<file path="config.mk">
export PLATFORM = asap7
export DESIGN_NAME = shift_issue_buffer
export DESIGN_NICKNAME = d
export VERILOG_FILES = /design/src/rtl/shift_issue_buffer.sv
export SDC_FILE = /design/constraint.sdc
export NUM_CORES = 1
export LEC_CHECK = 0
export ABC_AREA = 0
export BUFFER_PORTS_ARGS = -buffer_cell BUFx4_ASAP7_75t_R
export CAP_MARGIN = 5
export CORE_MARGIN = 1
export CORE_UTILIZATION = 35
export CORNER = BC
export CTS_CLUSTER_SIZE = 25
export DETAILED_ROUTE_END_ITERATION = 8
export PLACE_DENSITY = 0.67
export SLEW_MARGIN = 30
export SYNTH_ARGS = -nofsm -noshare
export SYNTH_HDL_FRONTEND = slang
export SYNTH_SLANG_ARGS = --single-unit
</file>
<file path="constraint.sdc">
# times in ps, capacitances in fF
create_clock -name clk -period 220 [get_ports clk]
set_input_delay 11 -clock clk [delete_from_list [all_inputs] [get_ports clk]]
set_output_delay 11 -clock clk [all_outputs]
set_load 0.5 [all_outputs]
</file>
<file path="src/rtl/shift_issue_buffer.sv">
// Two-entry skid buffer between decode and the 16-bit barrel shifter.
// Decodes SLL/SRA into the shifter mode bit and presents the head entry as registered outputs.
module shift_issue_buffer #(
  parameter int unsigned DATA_W  = 16,
  parameter logic [3:0]  OPC_SLL = 4'b0100,
  parameter logic [3:0]  OPC_SRA = 4'b0101
) (
  input  logic              clk,
  input  logic              rst_n,
  input  logic              in_valid,
  output logic              in_ready,
  input  logic [3:0]        in_opcode,
  input  logic [DATA_W-1:0] in_data,
  input  logic [3:0]        in_imm,
  input  logic              flush,
  output logic              out_valid,
  input  logic              out_ready,
  output logic [DATA_W-1:0] Shift_In,
  output logic [3:0]        Shift_Val,
  output logic              Mode,
  output logic [3:0]        out_opcode
);

  typedef struct packed {
    logic [3:0]        opcode;
    logic [DATA_W-1:0] data;
    logic [3:0]        amt;
    logic              mode;
  } entry_t;

  entry_t     head_q, head_d;
  entry_t     tail_q, tail_d;
  entry_t     in_entry;
  logic [1:0] count_q, count_d;
  logic       push, pop;

  // Non-shift opcodes get amt=0 so the shifter passes the operand through unchanged.
  always_comb begin
    in_entry        = '0;
    in_entry.opcode = in_opcode;
    in_entry.data   = in_data;
    if (in_opcode == OPC_SRA) begin
      in_entry.mode = 1'b1;
      in_entry.amt  = in_imm;
    end else if (in_opcode == OPC_SLL) begin
      in_entry.mode = 1'b0;
      in_entry.amt  = in_imm;
    end
  end

  // Ready depends only on the registered count, never on out_ready.
  assign in_ready  = (count_q != 2'd2);
  assign out_valid = (count_q != 2'd0);
  assign push      = in_valid & in_ready;
  assign pop       = out_valid & out_ready;

  always_comb begin
    head_d  = head_q;
    tail_d  = tail_q;
    count_d = count_q;
    if (flush) begin
      count_d = 2'd0;
    end else begin
      unique case (count_q)
        2'd0: begin
          if (push) begin
            head_d  = in_entry;
            count_d = 2'd1;
          end
        end
        2'd1: begin
          if (push && pop) begin
            head_d = in_entry;
          end else if (push) begin
            tail_d  = in_entry;
            count_d = 2'd2;
          end else if (pop) begin
            count_d = 2'd0;
          end
        end
        2'd2: begin
          if (pop) begin
            head_d  = tail_q;
            count_d = 2'd1;
          end
        end
        default: count_d = 2'd0;
      endcase
    end
  end

  always_ff @(posedge clk or negedge rst_n) begin
    if (!rst_n) begin
      head_q  <= '0;
      tail_q  <= '0;
      count_q <= 2'd0;
    end else begin
      head_q  <= head_d;
      tail_q  <= tail_d;
      count_q <= count_d;
    end
  end

  assign Shift_In   = head_q.data;
  assign Shift_Val  = head_q.amt;
  assign Mode       = head_q.mode;
  assign out_opcode = head_q.opcode;

endmodule

</file>
==> results of run 1 <==
-- what timing repair did --
item,CTS,global route
hold endpoints to repair,93,0
hold buffers,54,0
setup endpoints to repair,1,0
-- critical path: cells and delay by family (launching register included) --
kind | cells | cell delay (ps)
and+or+nand+nor | 1 | 34
buffers and inverters | 2 | 57
DFF | 1 | 63
-- cell type report --
type,instances,area (um^2)
clock buffer,7,0.758
clock inverter,1,0.0875
tie,52,2.27
sequential,52,19.7
fill,625,65.1
multi-input combinational,167,19.8
inverter,53,2.32
tap,82,2.39
timing repair buffer,121,10.7
-- cell usage after synthesis (all sizes together) --
master	number
AND2	3
AND3	21
AND4	1
AO21	21
AO211	25
AO22	1
AO32	5
AOI21	11
BUF	22
DFFASRHQN	52
INV	53
NAND2	23
NOR2	1
NOR3	1
OA21	50
OAI21	2
OR4	1
TIEHI	1
-- worst min path at each step --
stage                             from    endpoint
after floorplan                  rst_n        Mode
after global placement       in_imm[3]   tail_q[4]
after detailed placement     in_imm[3]   tail_q[4]
after CTS                 in_opcode[2]  tail_q[23]
after global routing      in_opcode[2]  tail_q[23]
final                            rst_n  tail_q[14]
-- power breakdown --
part / switching (mW) / internal [mW] / total, mW
clock: 0.114 / 0.0840 / 0.198
sequential: 0.0459 / 0.437 / 0.483
combinational: 0.161 / 0.238 / 0.400
-- stage by stage --
step                      power [mW]   util
final                           1.08  0.471
after detailed placement       0.872  0.432
after global placement         0.868  0.432
after CTS                       1.09  0.471
after floorplan                0.752      -
after global routing            1.12  0.471
-- logic make-up after synthesis --
family / after synthesis / share of synthesized area
buffers and inverters: 75 / 0.0938
flip-flops: 52 / 0.453
AO/OA/AOI/OAI: 115 / 0.345
AND/OR/NAND/NOR: 51 / 0.108
other: 1 / 0.00101
-- per-layer routing --
| layer | vias up | GRT usage | routed length, um | share of wire |
|---|---|---|---|---|
| M1 | 1247 | - | - | - |
| M2 | 1790 | 0.149 | 352 | 0.38 |
| M3 | 183 | 0.137 | 455 | 0.50 |
| M4 | 34 | 0.0191 | 80 | 0.087 |
| M5 | 0 | 0.0170 | 28 | 0.031 |
| M6 | 0 | 0 | 0 | 0 |
| M7 | - | 0 | 0 | 0 |
-- sequential cells by signal (all words and copies together) (netlist names) --
signal      count
tail_q         25
Shift_In       16
Shift_Val       4
out_opcode      4
count_q         2
Mode            1
==> metrics, run 1 <==
dpl hpwl=628 um; CTS tree=built; Pre-Repair DR Iteration Count=3; Worst Hold Slack=0.747 ps; Initial Utilization=0.353; CORE AREA=between 100 and 150 um^2; HP Class=in2async; Syn. warnings=1; Critical Path Max Stage Delay=around 63 ps; drc violations=0; largest net degree at the start of global routing=41; final non-filler cell total=535; Nets=481; cts bufs inserted=5; vias in the first global route=3,132; Final Skew=just under 3 ps; leading cell types in the layout, fill and taps excluded=60 x BUFx4, 55 x BUFx2, 53 x INVx1; syn avg cell area=about 0.15 um^2; leakage=27.5 nW; layout cell share with drive strength beyond 1=0.461; reg2reg end=Mode; Setup TNS=0 ps; critical path cell sequence=INVx1 > NAND2x2 > BUFx4; Peak supply drop=5.22 mV; DR WL/cell=1.71 um; Synth Cell Area=roughly 44 um^2; drt initial violations=45; Vias/cell=6.08; critical setup path kind=reg2out; Worst Setup EP=in_ready; register area share after synthesis=0.453; dpl cell area=53.2 um^2; Die Ht=~13 um; pwr dens=18,600 mW/mm^2; Fmax=4760 MHz; Final WS setup=approximately 10 ps; Congestion Overflow GR=0; RSZ-0062 raised after global routing=false; via count=3,254; final RePlAce weighted congestion=0.522; Worst-Skew Late Latency=44 ps; WP data required=209 ps; die area=173 um^2; clock-pin slew on the worst setup and hold paths=23 ps; H-tree depth=2; Yosys reg bits=52; clock buffer depth=2; clk sinks=52; std cell rows=41; Slew Viols, Final=0; layout overhead on the synthesized area=33.3%; Synth area leaders=DFFASRHQNx1 45%, AO211x2 13%, OA21x2 12%, INVx1 5.3%, AND3x1 4.2%; worst path arrival time=between 150 and 200 ps; Cell Count Post-Placement=472; CP max FO=14; Post-CTS Resized=0; crit share post-route=0.955; final setup vio count=0; outcome=finished clean; Worst R2R Setup Slack=25 ps; Cells after Synth=approximately 290; Setup crit start=count_q[1]; slowest CP cell=DFFASRHQNx1; Finished Cell Area=slightly below 60 um^2; DRT Wirelength=916 um; Final Critical Period=210 ps; Setup crit start kind=flip-flop; post-CTS setup buffer count=0; maxcap violations=0; synth unique cells=20; Root Buffer=BUFx4; Total GRT Usage=0.0661; input/output buffers=55; Worst Max-Slew Pin Slew=130 ps; ANT nets after route=0; Die X=13.2 um; Place WS=31.5 ps; dominant cell type by area after synthesis=DFFASRHQNx1; Crit. End Element=output port; worst reg2reg path depth=5; I/O Pins=56; startpoint of the worst-slack reg-to-reg timing path=count_q[1]; global-route wire length before repair=1.51 mm; worst rel slew slack=0.593; # diodes=0; commonest non-fill, non-tap cell in the layout=BUFx4; post-synth top area share=0.453; Hold Fails Final Rpt=0
(Power assumes the default switching activity.)
==> run 2, diff against run 1 <==
Settings changed: SLEW_MARGIN 30 to 40.
Clock period 220 ps to 262 ps, I/O delays scaled along.
==> run 2 against run 1 <==
  * The run now ends with hold timing unresolved
  * Critical path depth stayed put
  * Critical endpoint unchanged
  * Largest power group unchanged
  * Clock skew shrank 0.14 ps
  * First-iteration DRC count grew 8.9%
  * Sequential share of layout area increased by 0.45 points
  * Register-to-register slack better by 9.9 ps
  * Hold slack worse by 1.5 ps
  * Power fell by 16%
  * Utilization down 0.62 points
  * Routed wire length grew 0.66%
==> metrics, run 2 (synthesis gave the netlist of run 1 again) <==
Congestion Overflow GR=0 (unchanged); clock buffer depth=2 (unchanged); DR WL/cell=1.75 um (was 1.71 um); Worst Hold Slack=-0.748 ps (was 0.747 ps); slowest CP cell=DFFASRHQNx1 (unchanged); clk sinks=52 (unchanged); Worst Max-Slew Pin Slew=90.2 ps (was 130 ps); input/output buffers=55 (unchanged); via count=3,250 (was 3,254); Slew Viols, Final=0 (unchanged); startpoint of the worst-slack reg-to-reg timing path=count_q[1] (unchanged); Top reg by flops=tail_q (unchanged); M3 WL post-DR=457 um (was 455 um); Die X=13.2 um (unchanged); M4 WL=85 um (was 80 um); layout cell share with drive strength beyond 1=0.450 (was 0.461); largest net degree at the start of global routing=37 (was 41); layout overhead on the synthesized area=31.6% (was 33.3%); die area=173 um^2 (unchanged); global-route wire length before repair=1.50 mm (was 1.51 mm); std cell rows=41 (unchanged); crit share post-route=0.931; Final Critical Period=between 200 and 250 ps; post-CTS setup buffer count=0 (unchanged); outcome=complete, but fails checks (was finished clean); critical setup path kind=reg2out (unchanged); Crit. End Element=output port (unchanged); leading cell types in the layout, fill and taps excluded=60 x BUFx4, 53 x INVx1, 52 x DFFASRHQNx1, 52 x TIEHIx1, 50 x OA21x2 (was 60 x BUFx4, 55 x BUFx2, 53 x INVx1); HP Class=in2async (unchanged); CP max FO=14 (unchanged); WP data required=249 ps (was 209 ps); Largest register FFs=25 (unchanged); Die Ht=13.2 um (unchanged); Root Buffer=BUFx4 (unchanged); Total GRT Usage=0.0652 (was 0.0661); H-tree depth=2 (unchanged); Worst-Skew Late Latency=43 ps (was 44 ps); Post-CTS Resized=0 (unchanged); Setup TNS=0 ps (unchanged); Worst R2R Setup Slack=35 ps (was 25 ps); Pwr Total=908 uW (was 1.08 mW); commonest non-fill, non-tap cell in the layout=BUFx4 (unchanged); Setup crit start=count_q[1] (unchanged); Critical Path Max Stage Delay=63 ps (about the same); maxcap violations=0 (unchanged); Setup crit start kind=flip-flop (unchanged); failing checks=hold timing; leakage=26.8 nW (was 27.5 nW); CTS tree=built (unchanged); pwr dens=15,900 mW/mm^2 (was 18,600 mW/mm^2); Final Skew=2.75 ps (was 2.88 ps); Fmax=4100 MHz; Nets=473 (was 481); reg2reg end=out_opcode[3] (was Mode); cts bufs inserted=5 (unchanged); M2 WL=353 um (was 352 um); I/O Pins=56 (unchanged); worst reg2reg path depth=4 (was 5); critical path cell sequence=INVx1 > NAND2x2 > BUFx4 (unchanged); # diodes=0 (unchanged); ANT nets after route=0 (unchanged); Pre-Repair DR Iteration Count=4 (was 3); final RePlAce weighted congestion=0.512 (was 0.522); Worst Setup EP=in_ready (unchanged); dpl hpwl=621 um (was 628 um); clock-pin slew on the worst setup and hold paths=23 ps (about the same); Initial Utilization=0.353 (unchanged); worst path arrival time=231 ps (was 199 ps); RSZ-0062 raised after global routing=false (unchanged); vias in the first global route=3,154 (was 3,132); worst rel slew slack=0.718 (was 0.593); final setup vio count=0 (unchanged); Peak supply drop=4.51 mV (was 5.22 mV); drt initial violations=49 (was 45); Hold Fails Final Rpt=1 (was 0); drc violations=0 (unchanged); DRT Wirelength=922 um (was 916 um); CORE AREA=123 um^2 (unchanged); Vias/cell=6.18 (was 6.08)
## run 2: changes by cell type in the layout (fill, tap and decap cells not counted)
cell	delta
BUFx12	+1
BUFx3	-1
BUFx6f	-2
BUFx2	-6
BUFx8	-1
## run 2: stage by stage
step	hold WS, ps	setup slack, ps	utilization	instances	area (um^2)
finish	-0.748	18.1	0.465	526	57.3
global route	0.686	10.0	0.465	526	57.3
CTS	0.0503	3.60	0.463	523	57.0
detailed placement	34.6	43.5	0.429	469	52.8
global placement	34.3	48.7	0.429	469	52.8
floorplan	-3.80	79.2	-	345	45.8
## run 2: worst max-delay path: cells and delay by family, from the launching register on
family                 cells  cell delay, ps
DFF                        1              63
and+or+nand+nor            1              43
buffers and inverters      2              74
## run 2: worst min-delay path by stage
| stage | startpoint | end | slack [ps] | cells after the start |
|---|---|---|---|---|
| finish | rst_n | out_opcode[1] | -0.7 | 3 |
| global route | in_data[7] | tail_q[12] | 0.7 | 3 |
| CTS | in_opcode[0] | tail_q[0] | 0.05 | 4 |
| detailed placement | in_imm[1] | tail_q[2] | 35 | 3 |
| global placement | in_imm[1] | tail_q[2] | 34 | 3 |
| floorplan | rst_n | Mode | -4 | 0 |
## run 2: area by class of cell
type                       instances  area, um^2
clock buffer                       6       0.744
clock inverter                     1      0.0875
fill                             618        65.9
inverter                          53        2.32
multi-input combinational        167        19.8
sequential                        52        19.7
tap                               82        2.39
tie                               52        2.27
timing repair buffer             113        9.97
## run 2: what timing repair did
item / CTS / global route
endpoints found under the hold margin: 79 / 2
endpoints found under the setup margin: 0 / 1
hold buffers: 47 / 2
## run 2: where the power goes
part           internal (mW)  total, mW  switching (mW)  leakage, nW
registers              0.367      0.406          0.0388         6.36
clock network         0.0744      0.171          0.0961        0.674
logic                  0.197      0.332           0.135         19.8
total                  0.639      0.908           0.270         26.8
## run 2: layer usage
layer  GRT usage  up-vias  part of all wire
M7             0        -                 0
M4        0.0184       33             0.092
M1             -     1230                 -
M6             0        0                 0
M3         0.136      199              0.50
M5        0.0155        0             0.028
M2         0.147     1788              0.38
==> run 3, diff against run 2 <==
Settings changed: CELL_PAD_IN_SITES_DETAIL_PLACEMENT from default to 0, CELL_PAD_IN_SITES_GLOBAL_PLACEMENT from default to 2, PLACE_DENSITY 0.67 to 0.87.
==> run 3 against run 2 <==
  * The run now ends clean
  * Largest power group unchanged
  * Count of clock-buffer cells in the layout increased by 2
  * Largest cell class is now flip-flops and latches
  * Die area unchanged
  * Global-route usage increased by 0.13 points
  * Non-clock buffer count increased by 2
  * Utilization increased by 0.34 points
  * Via count decreased by 2.0%
  * Final area increased by 0.74%
  * Sequential power about the same
==> metrics, run 3 (synthesis gave the netlist of run 1 again) <==
WP data required=249 ps (about the same); Hold Startpoint=in_opcode[3]; Root Buffer=BUFx4 (unchanged); I/O Pins=56 (unchanged); slowest CP cell=DFFASRHQNx1 (unchanged); critical setup path kind=reg2out (unchanged); clock buffer depth=2 (unchanged); worst rel slew slack=0.678 (was 0.718); Vias/cell=6.03 (was 6.18); Worst-Skew Late Latency=43 ps (about the same); Post-CTS Resized=0 (unchanged); vias in the first global route=3,084 (was 3,154); Total GRT Usage=0.0666 (was 0.0652); clock-pin slew on the worst setup and hold paths=21 ps (was 23 ps); ANT nets after route=0 (unchanged); Slew Viols, Final=0 (unchanged); Fmax=4100 MHz (about the same); startpoint of the worst-slack reg-to-reg timing path=count_q[1] (unchanged); HP Class=in2reg (was in2async); Hold Path End=tail_q[24]; Nets=474 (was 473); worst path arrival time=231 ps (about the same); Crit. End Element=output port (unchanged); critical path cell sequence=INVx1 > NAND2x2 > BUFx4 (unchanged); Die Ht=13.2 um (unchanged); leakage=27.2 nW (was 26.8 nW); outcome=finished clean (was complete, but fails checks); CORE AREA=123 um^2 (unchanged); worst reg2reg path depth=4 (unchanged); M3 WL post-DR=447 um (was 457 um); Hold Fails Final Rpt=0 (was 1); layout cell share with drive strength beyond 1=0.455 (was 0.450); Critical Path Max Stage Delay=63 ps (about the same); CTS tree=built (unchanged); # diodes=0 (unchanged); reg2reg end=Shift_Val[2] (was out_opcode[3]); DRT Wirelength=910 um (was 922 um); Final Skew=2.42 ps (was 2.75 ps); via count=3,186 (was 3,250); fin util=0.469 (was 0.465); dpl hpwl=591 um (was 621 um); layout overhead on the synthesized area=32.6% (was 31.6%); post-CTS setup buffer count=0 (unchanged); Min-Delay Path Depth=3; Final WS setup=18.0 ps (was 18.1 ps); final setup vio count=0 (unchanged); CP max FO=27 (was 14); M2 WL=370 um (was 353 um); input/output buffers=55 (unchanged); Fillers=683 (was 618); Setup TNS=0 ps (unchanged); Cell Count Post-Placement=468 (was 469); Worst R2R Setup Slack=53 ps (was 35 ps); cts bufs inserted=5 (unchanged); die area=173 um^2 (unchanged); Congestion Overflow GR=0 (unchanged); Largest register FFs=25 (unchanged); M4 WL=53 um (was 85 um); DR WL/cell=1.72 um (was 1.75 um); maxcap violations=0 (unchanged); Peak supply drop=5.47 mV (was 4.51 mV); Initial Utilization=0.353 (unchanged); dpl cell area=52.8 um^2 (about the same); Final Critical Period=244 ps (about the same); Finished Cell Area=57.7 um^2 (was 57.3 um^2); pwr dens=16,400 mW/mm^2 (was 15,900 mW/mm^2); Top reg by flops=tail_q (unchanged); final non-filler cell total=528 (was 526); Die X=13.2 um (unchanged); Place WS=58.2 ps (was 43.5 ps); std cell rows=41 (unchanged); RSZ-0062 raised after global routing=false (unchanged); Pre-Repair DR Iteration Count=2 (was 4); global-route wire length before repair=1.49 mm (was 1.50 mm); leading cell types in the layout, fill and taps excluded=60 x BUFx4, 53 x INVx1, 52 x DFFASRHQNx1, 52 x TIEHIx1, 52 x BUFx2 (was 60 x BUFx4, 53 x INVx1, 52 x DFFASRHQNx1, 52 x TIEHIx1, 50 x OA21x2); Worst Max-Slew Pin Slew=103 ps (was 90.2 ps); largest net degree at the start of global routing=51 (was 37); cts hold-fix bufs=52 (was 47); H-tree depth=2 (unchanged); clk sinks=52 (unchanged); Setup crit start kind=flip-flop (unchanged); commonest non-fill, non-tap cell in the layout=BUFx4 (unchanged); crit share post-route=0.931 (about the same); drc violations=0 (unchanged); final RePlAce weighted congestion=0.502 (was 0.512); drt initial violations=53 (was 49)
## run 3: cell count changes in the layout (fill, tap and decap cells not counted)
cell     previous run  this run
BUFx12              1         2
BUFx2              49        52
BUFx3               9         7
BUFx6f              0         1
BUFx8               0         1
INVx4               1         0
NAND2x1            22        21
## run 3: power breakdown
group,internal (mW),switching (mW),total [mW],leakage [nW]
clock network,0.115,0.0956,0.210,0.989
registers,0.367,0.0382,0.406,6.36
logic,0.198,0.133,0.331,19.9
## run 3: worst max-delay path, delay by kind of cell (launching register included)
| kind | cells | cell delay, ps |
|---|---|---|
| buffers and inverters | 2 | 69 |
| DFF | 1 | 63 |
| and+or+nand+nor | 1 | 51 |
## run 3: per-layer routing
metal / share of wire / vias to the layer above / GRT usage
M7: 0 / - / 0
M6: 0 / 0 / 0
M5: 0.043 / 0 / 0.0243
M4: 0.058 / 36 / 0.0179
M3: 0.49 / 149 / 0.135
M2: 0.41 / 1769 / 0.148
M1: - / 1232 / -
## run 3: how the worst max path moves through the flow
stage              endpoint  startpoint  cells past startpoint  slack [ps]
2_1_floorplan          Mode  count_q[1]                      5          79
3_3_place_gp   Shift_Val[2]  count_q[1]                      4          62
3_5_place_dp   Shift_Val[2]  count_q[1]                      4          58
4_1_cts            in_ready  count_q[1]                      3          17
5_1_grt            in_ready  count_q[1]                      3           8
6_report           in_ready  count_q[1]                      3          18
## run 3: stage by stage
step / hold slack (ps) / power [mW]
finish: 1.34 / 0.947
global route: 0.137 / 0.979
CTS: 0.143 / 0.953
detailed placement: 34.5 / 0.730
global placement: 34.1 / 0.727
floorplan: -3.80 / 0.631
## run 3: final cells by class
type                            instances  area, um^2  area share
Tie cell                               52        2.27      0.0394
Inverter                               53        2.32      0.0402
Tap cell                               82        2.39      0.0414
Multi-Input combinational cell        166        19.7       0.341
Sequential cell                        52        19.7       0.342
Timing Repair Buffer                  115        10.2       0.176
Clock buffer                            8        1.15      0.0200
